--- src/rtl/dungv_isa_pkg.sv ---
// Shared DungV ISA definitions: class flags, EXT/memory sub-op codes and field bit positions.
// Used by both the instruction decoder and the instruction encoder.
package dungv_isa_pkg;

    typedef enum logic [1:0] {
        FLAG_NOP = 2'd0,
        FLAG_ALU = 2'd1,
        FLAG_EXT = 2'd2,
        FLAG_MEM = 2'd3
    } flag_e;

    localparam logic [3:0] OPER_EXT_REG = 4'd2;
    localparam logic [3:0] OPER_EXT_IMM = 4'd3;

    // mem_op 1/2 carry a register, 0/3 carry an immediate
    localparam logic [1:0] MEM_OP_IMM_0 = 2'd0;
    localparam logic [1:0] MEM_OP_REG_1 = 2'd1;
    localparam logic [1:0] MEM_OP_REG_2 = 2'd2;
    localparam logic [1:0] MEM_OP_IMM_3 = 2'd3;

    localparam int FLAG_MSB    = 31;
    localparam int FLAG_LSB    = 30;

    localparam int OPER_MSB    = 29;
    localparam int OPER_LSB    = 26;
    localparam int RR_RA_MSB   = 25;
    localparam int RR_RA_LSB   = 20;
    localparam int RR_RB_MSB   = 19;
    localparam int RR_RB_LSB   = 14;
    localparam int RI_IMM_MSB  = 19;
    localparam int RI_IMM_LSB  = 4;

    localparam int MEM_OP_MSB  = 29;
    localparam int MEM_OP_LSB  = 28;
    localparam int MR_RA_MSB   = 27;
    localparam int MR_RA_LSB   = 22;
    localparam int MR_ADDR_MSB = 21;
    localparam int MR_ADDR_LSB = 12;
    localparam int MI_ADDR_MSB = 27;
    localparam int MI_ADDR_LSB = 18;
    localparam int MI_IMM_MSB  = 17;
    localparam int MI_IMM_LSB  = 2;

endpackage

--- src/rtl/instr_enc_buf.sv ---
// Two-entry FIFO holding packed {instr, pc} words; head visible the cycle after a push into empty.
// Push ignored when full, pop ignored when empty; count exported so the parent derives ready/valid.
module instr_enc_buf #(
    parameter int             W       = 42,
    parameter logic [W-1:0]   RST_VAL = '0
) (
    input  logic         clk,
    input  logic         rst_n,
    input  logic         push,
    input  logic [W-1:0] push_dat,
    input  logic         pop,
    output logic [W-1:0] head_dat,
    output logic [1:0]   count
);

    logic [W-1:0] mem [2];
    logic         wr_ptr;
    logic         rd_ptr;
    logic         push_ok;
    logic         pop_ok;

    assign push_ok  = push && (count != 2'd2);
    assign pop_ok   = pop  && (count != 2'd0);
    assign head_dat = mem[rd_ptr];

    always_ff @(posedge clk or negedge rst_n) begin
        if (!rst_n) begin
            mem[0] <= RST_VAL;
            mem[1] <= RST_VAL;
            wr_ptr <= 1'b0;
            rd_ptr <= 1'b0;
            count  <= 2'd0;
        end else begin
            if (push_ok) begin
                mem[wr_ptr] <= push_dat;
                wr_ptr      <= ~wr_ptr;
            end
            if (pop_ok) begin
                rd_ptr <= ~rd_ptr;
            end
            case ({push_ok, pop_ok})
                2'b10:   count <= count + 2'd1;
                2'b01:   count <= count - 2'd1;
                default: count <= count;
            endcase
        end
    end

endmodule

--- src/rtl/instr_encode.sv ---
// Packs DungV field bundles into 32-bit words, NOPs illegal ones, tags each with a sequential pc.
// Latency 1 cycle into a 2-entry buffer; in_ready depends only on the registered buffer count.
module instr_encode
    import dungv_isa_pkg::*;
#(
    parameter int ADDR_W    = 10,
    parameter int BASE_ADDR = 0,
    parameter int ERR_W     = 8
) (
    input  logic              clk,
    input  logic              rst_n,
    input  logic              in_valid,
    output logic              in_ready,
    input  logic [1:0]        in_flag,
    input  logic [3:0]        in_oper,
    input  logic [5:0]        in_rega,
    input  logic [5:0]        in_regb,
    input  logic [15:0]       in_intermed,
    input  logic [1:0]        in_mem_op,
    input  logic [9:0]        in_mem_addr,
    output logic              out_valid,
    input  logic              out_ready,
    output logic [31:0]       out_instr,
    output logic [ADDR_W-1:0] out_pc,
    output logic              illegal,
    output logic [ERR_W-1:0]  err_count
);

    localparam logic [ADDR_W-1:0] BASE = ADDR_W'(BASE_ADDR);
    localparam int                PW   = 32 + ADDR_W;

    logic [31:0]       word;
    logic              word_ill;
    logic              push;
    logic              pop;
    logic [1:0]        count;
    logic [ADDR_W-1:0] pc_next;
    logic [PW-1:0]     head_dat;

    assign in_ready  = (count != 2'd2);
    assign out_valid = (count != 2'd0);
    assign push      = in_valid && in_ready;
    assign pop       = out_valid && out_ready;
    assign out_instr = head_dat[PW-1:ADDR_W];
    assign out_pc    = head_dat[ADDR_W-1:0];

    always_comb begin
        word     = '0;
        word_ill = 1'b0;
        word[FLAG_MSB:FLAG_LSB] = in_flag;
        case (flag_e'(in_flag))
            FLAG_ALU: begin
                word[OPER_MSB:OPER_LSB]   = in_oper;
                word[RR_RA_MSB:RR_RA_LSB] = in_rega;
                word[RR_RB_MSB:RR_RB_LSB] = in_regb;
            end
            FLAG_EXT: begin
                word[OPER_MSB:OPER_LSB]   = in_oper;
                word[RR_RA_MSB:RR_RA_LSB] = in_rega;
                if (in_oper == OPER_EXT_REG) begin
                    word[RR_RB_MSB:RR_RB_LSB] = in_regb;
                end else if (in_oper == OPER_EXT_IMM) begin
                    word[RI_IMM_MSB:RI_IMM_LSB] = in_intermed;
                end else begin
                    word_ill = 1'b1;
                end
            end
            FLAG_MEM: begin
                word[MEM_OP_MSB:MEM_OP_LSB] = in_mem_op;
                if (in_mem_op == MEM_OP_REG_1 || in_mem_op == MEM_OP_REG_2) begin
                    word[MR_RA_MSB:MR_RA_LSB]     = in_rega;
                    word[MR_ADDR_MSB:MR_ADDR_LSB] = in_mem_addr;
                end else begin
                    word[MI_ADDR_MSB:MI_ADDR_LSB] = in_mem_addr;
                    word[MI_IMM_MSB:MI_IMM_LSB]   = in_intermed;
                end
            end
            default: word = '0;
        endcase
        // an illegal bundle still consumes a pc slot but is emitted as NOP
        if (word_ill) begin
            word = '0;
        end
    end

    instr_enc_buf #(
        .W       (PW),
        .RST_VAL ({32'h0, BASE})
    ) u_buf (
        .clk      (clk),
        .rst_n    (rst_n),
        .push     (push),
        .push_dat ({word, pc_next}),
        .pop      (pop),
        .head_dat (head_dat),
        .count    (count)
    );

    always_ff @(posedge clk or negedge rst_n) begin
        if (!rst_n) begin
            pc_next   <= BASE;
            illegal   <= 1'b0;
            err_count <= '0;
        end else begin
            illegal <= push && word_ill;
            if (push) begin
                pc_next <= pc_next + ADDR_W'(1);
                if (word_ill && err_count != {ERR_W{1'b1}}) begin
                    err_count <= err_count + ERR_W'(1);
                end
            end
        end
    end

endmodule

--- config.mk ---
export PLATFORM = ihp-sg13g2
export DESIGN_NAME = instr_encode
export DESIGN_NICKNAME = d
export VERILOG_FILES = /design/src/rtl/dungv_isa_pkg.sv /design/src/rtl/instr_enc_buf.sv /design/src/rtl/instr_encode.sv
export SDC_FILE = /design/constraint.sdc
export NUM_CORES = 1
export LEC_CHECK = 0
export ABC_AREA = 1
export BUFFER_PORTS_ARGS = -buffer_cell sg13g2_buf_2
export CORE_MARGIN = 17
export CORE_UTILIZATION = 35
export DETAILED_ROUTE_END_ITERATION = 12
export SKIP_LAST_GASP = 1
export SLEW_MARGIN = 20
export SYNTH_ARGS = -nofsm -noshare
export SYNTH_HDL_FRONTEND = slang
export SYNTH_SLANG_ARGS = --single-unit
--- constraint.sdc ---
create_clock -name clk -period 1.4 [get_ports clk]
set_clock_uncertainty 0.05 [all_clocks]
set_input_delay 0.21 -clock clk [delete_from_list [all_inputs] [get_ports clk]]
set_output_delay 0.21 -clock clk [all_outputs]
set_load 0.01 [all_outputs]
# Word level (Yosys, flattened, before mapping)
# Cells that the tools add are included.
# word_totals
output_inout_bits	53
elab_cells	62
reg_bits	107
inputBits	50
# classes
bitwise	4
add_sub_neg	4
n_mux	20
n_eq_ne	11
order_cmp	3
n_reduce_logical	12
# op_table
operator	count
two-way mux 42 bit	4
bitwise mux 84 bit	1
case mux 16 bit (3 select lines)	1
demux 42 bit (select 1 bit)	1
two-way mux 16 bit	2
two-way mux 32 bit	1
two-way mux 10 bit	2
case mux 10 bit (2 select lines)	1
adder 10 x 1 -> 10 bit (second input constant)	1
adder 8 x 1 -> 8 bit (second input constant)	1
== test 2 bit (second input constant)	4
== test 4 x 2 -> 1 bit (second input constant)	2
inequality test 8 bit (second input constant)	1
logical AND 1 bit	7
== test 2 x 1 -> 1 bit (second input constant)	3
two-way mux 6 bit	1
>= comparator 2 bit (second input constant)	2
two-way mux 2 bit	2
NOT 1 -> 2 bit	2
case mux 2 bit (2 select lines)	1
nonzero test 2 bit	2
two-way mux 1 bit	3
OR reduction 3 bit	1
adder 2 x 1 -> 2 bit (second input constant)	1
other kinds (6)	7

# Depth between registers and ports, before layout
# Gate-level depths: netlist of run 1.
# logic_depth
word_depth	6
ltp_mapped	11
mapped_depth_nobuf	11

# By module
# A second synthesis of run 1 with hierarchy kept.
# unflattened
hier_cells	654
hier_area_um2	10122.2
# modules_own_cells
module	area_per_inst_um2	instances	cells_per_inst
instr_enc_buf	7493.5	1	436
instr_encode	2628.7	1	218

# Worst setup path after synthesis of run 1
# OpenSTA, ideal clock, no wires.
# synth_path
path_kind	reg2reg
startpoint	register err_count[0]
endpoint	register err_count[0]
arrival_ns	0.933
period_less_slack_ns	1.110
n_path_buf	0
stages_incl_launch_ff	9
slack_ns	0.290
path_cell_list	dfrbpq_1 > nand3_1 > nor2b_2 > nand2_1 > nor2b_1 > nand2_1 > nand2_1 > nand2_2 > xor2_1
# synth_between
elab_chain_cells	3
word_cells_on_any_way	4
cone_classes	add/sub (1); eq/ne (1); reduce/logical (2)
# synth_rtl
item	line	rtl
start, declared	instr_encode.sv:26	output logic [ERR_W-1:0] err_count
start signal, assigned	instr_encode.sv:109	err_count <= err_count + ERR_W'(1);
parallel branches: the longest is 3 deep, another holds adder 8 x 1 -> 8 bit	n/a	
# Several ways; the timed one is not identified.
# A chain may end at the register's enable or synchronous reset.

# Final worst setup path of run 1
# layout_path
startpoint	register u_buf.rd_ptr
endpoint	output out_instr[31]
# layout_between
elab_chain_cells	4
# layout_rtl
item	line	rtl
start, declared	instr_enc_buf.sv:18	logic rd_ptr;
start signal, assigned	instr_enc_buf.sv:39	rd_ptr <= ~rd_ptr;
NOT 1 -> 2 bit (implied by the code)	instr_enc_buf.sv:24	assign head_dat = mem[rd_ptr];
two-way mux 42 bit (implied by the code) (3 in a row)	instr_enc_buf.sv:24	
end, declared	instr_encode.sv:23	output logic [31:0] out_instr,
# No other way between the ends. The select of a mux whose other input is x is not followed.

==> qor.txt, run 1 <==
Worst setup SP type = flip-flop
crit share post-route = 93.07%
fin nets = 806
Setup-failing EPs final = 0
CP top delay family = buffers and inverters
Std-Cell Rows = 42
number of synthesized register bits = 103
crit path time final = 1.303 ns
fmax = 767.4 MHz
dpl cells = 733
Fillers = 1583
final hold slack = 0.08041 ns
Core Footprint = 0.02599 mm²
Seq/Total Area, Yosys = 53.44%
Crit. path cell count = 5
crit end category = output pin
worst hold path depth = 3
GRT Residual Overflow = 0
latest clock arrival within the worst-skew pair = 0.29 ns
Syn-to-layout area delta = 24.21%
largest net degree at the start of global routing = 17
max_cap viols = 0
CP Class = reg -> out
Clock power frac = 21.0%
Root Buffer = buf_8
drt initial violations = 230
ANT cells = 0
clock buffer depth = 2
Max-Slew Margin vs Limit = 88.00%
Post-Syn Area = 0.009442 mm²
area of the multi-input gates = 0.003772 mm²
critical path required time = 1.14 ns
PortBufs = 100
overall routed net length = 19250 µm
Buf/Inv on CP = 3
internal power = 9210 µW
CP cell instances = buf_8, buf_4, nand2_1, o21ai_1, buf_2
Layout Cells excl Fill = 763
Post-Syn Instances = 586
fraction of layout instances using a drive strength above 1 = 21.89%
register area = 0.005048 mm²
status = complete, but fails checks
CTS Buf Count = 17
worst reg-to-reg path cell count = 7
Critical Path AT = 1.04 ns
vias per cell = 5.705
hpwl dp = 15710 µm
initial antenna violation count = 0
DP Area = 0.01088 mm²
HP Class = in -> reg
RSZ-0062 raised after global routing = false
Sum Neg Setup Slack = 0 ns
die footprint = 0.03930 mm²
P per Cell Area = 1045 mW/mm²
number of global-route vias before repair = 4724
CTS tree = built
WL/cell = 25.23 µm
slowest CP cell = dfrbpq_2
cell area after layout = 0.01173 mm²
max-fanout violation count = 1
Max stage delay on crit path = 0.23 ns
Antenna Nets Post-Route = 0
Max VDD drop = 9116 µV
Worst Max-Slew Pin Slew = 0.3008 ns
Tap Cells = 0
Seq pwr share = 50.1%
Hold Vio Cnt, Final = 0
DIE WIDTH = 198.3 µm
drt drc = 0
Sink Count = 103
most common cell after layout, fill and taps aside = nand2_1
Comb pwr share = 28.9%
yosys warns = 1
Final Slew Violations = 0
Post-Syn Area per Cell = 16.11 µm²
Die Ht = 198.3 µm
final core utilization = 45.13%
P_leak = 0.9617 µW
DR vias = 4353
CTS clk-pin slew, worst paths = 0.03 ns
GPL Wtd Cong = 0.5076
io pins = 103
most frequent cells in the layout = 127 x nand2_1, 118 x buf_2, 102 x dfrbpq_1, 63 x nor2_1
1st-pass router iterations = 4
failing checks = fanout limit
switching share of power = 24.85%
H-tree Lvls = 4
GRT Overall Usage = 6.627%
Initial Util = 36.34%
worst-path maximum fanout = 7
Distinct cells, synth = 30
first-pass GRT wire length = 30410 µm
switching power total = 3046 µW
==> power groups by stage <==
stage                     combinational (µW)  clock (µW)  sequential [µW]
after floorplan                         2150           0             6050
after global placement                  3480           0             6150
after detailed placement                3560           0             6180
after CTS                               3600        2610             6150
after global routing                    3980        2710             6230
final                                   3550        2570             6140
==> logic make-up (layout without fill, tap and decap cells) <==
logic type | count (synthesis) | in the layout | synth area share, %
flops | 103 | 103 | 53.44
other cells | 1 | 2 | 0.07687
mux | 40 | 40 | 7.687
xor+xnor | 16 | 16 | 2.460
compound gates | 103 | 103 | 10.26
simple gates | 238 | 238 | 19.54
buf+inv | 85 | 261 | 6.534
==> worst reg2reg max path: stages (launching register included) <==
cell      delay [ns]
dfrbpq_1        0.25
inv_8           0.05
a21oi_2         0.10
buf_1           0.10
nand4_1         0.27
nor3_2          0.17
nand3_1         0.10
nand2_1         0.05
==> stage by stage <==
stage | setup slack, ns | power, µW
after floorplan | 0.2898 | 8199
after global placement | 0.05874 | 9629
after detailed placement | -0.08404 | 9739
after CTS | 0.004029 | 12360
after global routing | 0.001565 | 12920
final | 0.09697 | 12260
==> cell usage after synthesis (all sizes together) <==
master / instances / area, µm²
a21o: 2 / 25.40
a21oi: 57 / 522.5
a22oi: 12 / 130.2
and2: 1 / 9.072
buf: 33 / 310.3
dfrbpq: 103 / 5046
inv: 52 / 306.6
mux2: 40 / 725.8
nand2: 128 / 932.6
nand2b: 5 / 45.36
nand3: 26 / 235.9
nand4: 1 / 10.89
nor2: 68 / 511.7
nor2b: 4 / 39.92
nor3: 5 / 59.88
o21ai: 32 / 290.3
tielo: 1 / 7.258
xnor2: 13 / 188.7
xor2: 3 / 43.55
==> registers in the layout, summed over array words and instances (netlist names) <==
name / flops
u_buf.count: 2
u_buf.mem: 80
u_buf.wr_ptr: 1
illegal: 1
u_buf.rd_ptr: 1
pc_next: 10
err_count: 8
==> final timing paths <==
| kind | to | startpoint | slack [ns] |
|---|---|---|---|
| max | out_instr[31] | u_buf.rd_ptr | 0.1 |
| min | u_buf.mem[13] | in_intermed[1] | 0.08 |
| max reg2reg | pc_next[9] | u_buf.count[0] | 0.15 |
| min reg2reg | pc_next[6] | pc_next[6] | 0.24 |
| max in group asynchronous | u_buf.mem[61] | rst_n | 0.76 |
| min in group asynchronous | pc_next[0] | rst_n | 0.10 |
==> layer usage <==
layer,wire length (µm),global-route usage (%)
Metal2,10610,16.37
Metal5,0,0
Metal4,250,0.09003
Metal3,8387,10.66
==> timing repair <==
| action | in CTS | in global routing |
|---|---|---|
| gates resized for setup | 2 | 5 |
| hold buffers | 0 | 0 |
| endpoints found under the setup margin | 28 | 34 |
| setup buffers | 2 | 2 |
| cloned | 0 | 0 |
| pin swaps | 1 | 0 |
==> final cells by class <==
cell class                 instances  area share [%]
timing repair buffer             183           15.25
tie                                2          0.1238
multi-input combinational        397           32.16
clock buffer                      17           6.389
clock inverter                     9          0.4177
sequential                       103           43.04
inverter                          52           2.614
No activity file was read; power rests on OpenSTA's default activity.
==> run 2: changes to the inputs <==
Settings changed: BUFFER_PORTS_ARGS -buffer_cell sg13g2_buf_2 to unset, DONT_BUFFER_PORTS set to 1, SYNTH_HIERARCHICAL set to 1.
==> run 2 against run 1 <==
The run ends with hold timing, fanout limit unresolved; first-iteration DRC count fell by 5.2%; wire length rose by 7.2%; hold slack got worse by 0.10 ns; fmax fell by 2.0%; final area fell by 3.9%; critical path type unchanged; count of clock-buffer cells in the layout did not move; highest routed layer unchanged; non-clock buffer count fell by 106; largest cell class unchanged.
==> qor.txt, run 2 <==
Worst Max-Slew Pin Slew = 0.3531 ns
DIE WIDTH = 204.1 µm
switching power total = 2946 µW
Std-Cell Rows = 44
top cell type's share of synthesized area = 51.79%
worst-path maximum fanout = 8
most frequent cells in the layout = 209 x nand2_1, 107 x dfrbpq_1, 94 x nand3_1, 57 x buf_1, 47 x inv_1
Antenna Nets Post-Route = 0
switching share of power = 25.64%
Seq/Total Area, Yosys = 51.79%
HP Class = in -> async
failing checks = hold timing, fanout limit
first-pass GRT wire length = 31620 µm
post-synth top area cell = dfrbpq_1
PortBufs = 0
internal power = 8543 µW
Metal3 WL = 10010 µm
GRT Overall Usage = 6.760%
Setup-failing EPs final = 0
yosys warns = 4
Post-Syn Area per Cell = 15.48 µm²
area of the multi-input gates = 0.004309 mm²
H-tree Lvls = 4
Crit. path cell count = 3
Post-Syn Area = 0.01012 mm²
drt drc = 0
Hold Vio Cnt, Final = 19
hpwl dp = 15610 µm
CTS tree = built
Buf/Inv on CP = 2
Clock power frac = 22.6%
Syn-to-layout area delta = 11.40%
die footprint = 0.04164 mm²
io pins = 103
commonest cells in the netlist = 209 x nand2_1, 107 x dfrbpq_1, 94 x nand3_1
fin nets = 767
Largest Register = u_buf/mem
final hold slack = -0.02215 ns
max-fanout violation count = 1
Design Power = 11490 µW
DRT Metal2 WL = 10510 µm
setup bufs post-CTS = 0
crit path time final = 1.329 ns
CP Class = reg -> out
drt initial violations = 218
CTS Buf Count = 17
status = complete, but fails checks
1st-pass router iterations = 4
top-count cell post-synth = nand2_1
Max VDD drop = 12630 µV
Initial Util = 35.92%
CP cell instances = buf_2, buf_4, mux2_1
Metal4 Wirelength = 111 µm
register area = 0.005242 mm²
initial antenna violation count = 0
CTS clk-pin slew, worst paths = 0.03 ns
CP top delay family = buffers and inverters
crit end category = output pin
number of synthesized register bits = 107
largest cells by area after synthesis = dfrbpq_1 52%, nand2_1 15%, nand3_1 8.4%, mux2_1 7.5%, o21ai_1 3.0%
Max-Slew Margin vs Limit = 85.92%
max_cap viols = 0
Comb pwr share = 24.6%
Die Ht = 204.1 µm
GRT Residual Overflow = 0
P per Cell Area = 1019 mW/mm²
latest clock arrival within the worst-skew pair = 0.30 ns
DR vias = 4406
Fillers = 1783
pre-CTS setup slack = 0.01801 ns
worst setup margin = 0.07078 ns
slowest CP cell = mux2_1
P_leak = 1.109 µW
max reg flops = 84
Sink Count = 107
WL/cell = 28.65 µm
ANT cells = 0
final core utilization = 40.01%
fraction of layout instances using a drive strength above 1 = 7.222%
ys flop type = dfrbpq_1
Tap Cells = 0
Seq pwr share = 52.9%
number of global-route vias before repair = 4544
Final Slew Violations = 0
Largest regs = u_buf/mem: 84 flops, pc_next: 10 flops, err_count: 8 flops
Core Footprint = 0.02818 mm²
largest net degree at the start of global routing = 100
dpl cells = 695
critical path required time = 1.14 ns
Root Buffer = buf_8
worst reg-to-reg path cell count = 9
GPL Wtd Cong = 0.5349
Critical Path AT = 1.07 ns
overall routed net length = 20630 µm
Max stage delay on crit path = 0.24 ns
Post-Syn Instances = 654
Layout Cells excl Fill = 720
Worst setup SP type = flip-flop
vias per cell = 6.119
fmax = 752.3 MHz
most common cell after layout, fill and taps aside = nand2_1
RSZ-0062 raised after global routing = true
Distinct cells, synth = 29
crit share post-route = 94.94%
clock buffer depth = 2
## run 2: cell types whose count changed in the layout (fill, tap and decap cells not counted), sizes merged, moves of 4 or more
| cell | change |
|---|---|
| nor2 | -50 |
| nand2 | +85 |
| inv | -9 |
| nand3 | +68 |
| dfrbpq | +4 |
| buf | -108 |
| xnor2 | -6 |
| a21oi | -34 |
## run 2: power groups by stage
| stage | logic (µW) | clock network, µW | registers (µW) |
|---|---|---|---|
| finish | 2820 | 2600 | 6070 |
| global route | 3170 | 2780 | 6160 |
| CTS | 2880 | 2660 | 6090 |
| detailed placement | 2870 | 0 | 6120 |
| global placement | 2850 | 0 | 6100 |
| floorplan | 2030 | 0 | 6000 |
## run 2: worst reg2reg max path: stages (launching register included)
cell and delay (ns):
dfrbpq_1 0.25, inv_4 0.05, a21oi_2 0.06, inv_1 0.04, a21oi_2 0.10, buf_1 0.18
buf_4 0.16, buf_2 0.12, nand3_1 0.10, nand2_1 0.05
## run 2: final cells by class
type	instances	area share, %
repair buffers	77	5.776
clock inverters	5	0.2414
clock buffers	17	6.645
multi-input cells	463	38.21
tie cells	4	0.2574
inverters	47	2.381
flip-flops and latches	107	46.48
## run 2: cells by family after synthesis
kind of cell	synth area share (%)
muxes	7.528
and+or+nand+nor	26.89
DFF	51.79
other	0.07170
xor gates and xnor gates	1.721
AOI/OAI and AO/OA	6.432
buffers and inverters	5.575
## run 2: stage by stage
step | TNS (ns) | area [µm²]
5_1_grt | -0.008996 | 11280
6_report | 0 | 11280
3_5_place_dp | 0 | 10450
4_1_cts | 0 | 11260
3_3_place_gp | 0 | 10450
2_1_floorplan | 0 | 10140
## run 2: what timing repair did
item,4_1_cts,5_1_grt
resized for setup,0,3
hold buffers,2,0
endpoints found under the hold margin,11,0
setup endpoints to repair,0,9
## run 2: per-layer routing
| metal | part of all wire (%) | vias up | track usage, % |
|---|---|---|---|
| Metal5 | 0 | - | 0 |
| Metal4 | 0.54 | 0 | 0 |
| Metal3 | 49 | 37 | 11.74 |
| Metal2 | 51 | 2016 | 15.69 |
| Metal1 | - | 2353 | - |
## run 2: path summary, 6_finish.rpt
kind / startpoint / end / slack, ns
min reg2reg: u_buf/mem[52] / u_buf/mem[52] / 0.23
max reg2reg: u_buf/count[0] / u_buf/mem[65] / 0.13
max: u_buf/rd_ptr / out_instr[14] / 0.07
min: rst_n / u_buf/mem[40] / -0.02
min in group clk: in_intermed[1] / u_buf/mem[13] / 0.08
max in group asynchronous: rst_n / err_count[6] / 0.64
==> run 3: changes to the inputs <==
Settings changed: REMOVE_ABC_BUFFERS set to 1.
==> run 3 against run 2 <==
The run still ends with hold timing, fanout limit unresolved; global-route usage grew 0.10 points; flip-flop and latch count unchanged; wire length fell by 0.19%; via count grew 0.57%; register-to-register slack improved by 0.07 ns; final area rose by 1.6%; combinational power increased by 6%; hold slack better by 0.0024 ns; largest cell class unchanged; highest routed layer unchanged.
==> qor.txt, run 3 (same netlist as run 2, synthesis figures left out) <==
status = complete, but fails checks
failing checks = hold timing, fanout limit
clock buffer depth = 2
fraction of layout instances using a drive strength above 1 = 8.482%
largest net degree at the start of global routing = 101
final core utilization = 40.66%
critical path required time = 1.14 ns
GRT Overall Usage = 6.861%
WL/cell = 28.17 µm
most frequent cells in the layout = 208 x nand2_1, 107 x dfrbpq_1, 94 x nand3_1, 58 x buf_1, 47 x inv_1
H-tree Lvls = 4
P_leak = 1.104 µW
Largest Register = u_buf/mem
max-fanout violation count = 1
P per Cell Area = 1019 mW/mm²
CP Class = reg -> out
Sum Neg Setup Slack = 0 ns
initial antenna violation count = 0
Syn-to-layout area delta = 13.19%
HP Class = in -> async
vias per cell = 6.062
crit share post-route = 93.17%
Tap Cells = 0
crit path time final = 1.304 ns
GRT Residual Overflow = 0
Die Ht = 204.1 µm
Metal3 WL = 9438 µm
Fillers = 1746
fin nets = 778
setup bufs post-CTS = 0
first-pass GRT wire length = 32280 µm
GPL Wtd Cong = 0.4924
Worst setup SP type = flip-flop
area of the multi-input gates = 0.004313 mm²
max_cap viols = 0
Worst Max-Slew Pin Slew = 0.3023 ns
1st-pass router iterations = 4
Metal4 Wirelength = 354 µm
DIE WIDTH = 204.1 µm
Final Slew Violations = 0
DR vias = 4431
register area = 0.005242 mm²
crit end category = output pin
CTS clk-pin slew, worst paths = 0.03 ns
Core Footprint = 0.02818 mm²
drt initial violations = 175
DRT Metal2 WL = 10800 µm
latest clock arrival within the worst-skew pair = 0.30 ns
Largest regs = u_buf/mem: 84 flops, pc_next: 10 flops, err_count: 8 flops
Setup-failing EPs final = 0
most common cell after layout, fill and taps aside = nand2_1
Sink Count = 107
Max VDD drop = 23610 µV
number of global-route vias before repair = 4602
RSZ-0062 raised after global routing = false
overall routed net length = 20590 µm
CTS Buf Count = 17
Root Buffer = buf_8
final hold slack = -0.01974 ns
Std-Cell Rows = 44
Hold Vio Cnt, Final = 13
Antenna Nets Post-Route = 0
Initial Util = 35.92%
io pins = 103
worst-path maximum fanout = 8
die footprint = 0.04164 mm²
max reg flops = 84
CTS tree = built
ANT cells = 0
Max-Slew Margin vs Limit = 87.94%
DP Area = 0.01062 mm²
Critical Path AT = 1.04 ns
fmax = 766.6 MHz
drt drc = 0
dpl cells = 706
Layout Cells excl Fill = 731
cell area after layout = 0.01146 mm²
PortBufs = 0
Max Used Layer = Metal4
hpwl dp = 15760 µm
==> run 3: changes by cell type in the layout (fill, tap and decap cells not counted) <==
cell and change:
buf_2 +4, nand2_1 -1, dlygate4sd3_1 +1, buf_1 +1, buf_8 +5, nand2_2 +1
==> run 3: final cells by class <==
class	count	share of cell area [%]
multi-input combinational	463	37.64
inverter	47	2.344
tie	4	0.2534
clock buffer	17	6.540
timing repair buffer	88	7.237
sequential	107	45.75
clock inverter	5	0.2375
==> run 3: stage by stage <==
step | worst slack (ns) | power, µW
3_5_place_dp | 0.07535 | 9176
4_1_cts | 0.01735 | 11830
5_1_grt | 0.02893 | 12340
3_3_place_gp | 0.07614 | 9139
2_1_floorplan | -1.223 | 7946
6_report | 0.09561 | 11670
==> run 3: report_power, final <==
part / switching, µW / total (µW) / internal (µW)
Combinational: 1690 / 3000 / 1310
Sequential: 413 / 6060 / 5650
Clock: 894 / 2620 / 1720
==> run 3: path summary, 6_finish.rpt <==
path	cells after the start	endpoint	slack, ns	startpoint
worst max-delay path	3	out_instr[3]	0.1	u_buf/rd_ptr
worst min-delay path	0	pc_next[1]	-0.02	rst_n
worst max register to register	9	u_buf/mem[18]	0.20	u_buf/count[0]
worst min register to register	2	u_buf/mem[66]	0.24	u_buf/mem[66]
max in group asynchronous	1	err_count[1]	0.82	rst_n
min in group clk	4	u_buf/mem[15]	0.08	in_intermed[3]
==> run 3: repair_timing <==
| item | 4_1_cts | 5_1_grt |
|---|---|---|
| hold endpoints to repair | 7 | 0 |
| resized for setup | 0 | 2 |
| hold buffers | 3 | 0 |
| setup endpoints to repair | 0 | 9 |
==> run 3: worst max-delay path, stage by stage, from the launching register on <==
cell and delay [ns]:
dfrbpq_1 0.18, buf_2 0.16, buf_4 0.18, mux2_1 0.22
==> run 3: routing by layer <==
| metal | global-route usage (%) | vias to the layer above |
|---|---|---|
| Metal1 | - | 2375 |
| Metal2 | 16.78 | 1983 |
| Metal3 | 11.25 | 73 |
| Metal4 | 0.01068 | 0 |
| Metal5 | 0 | - |
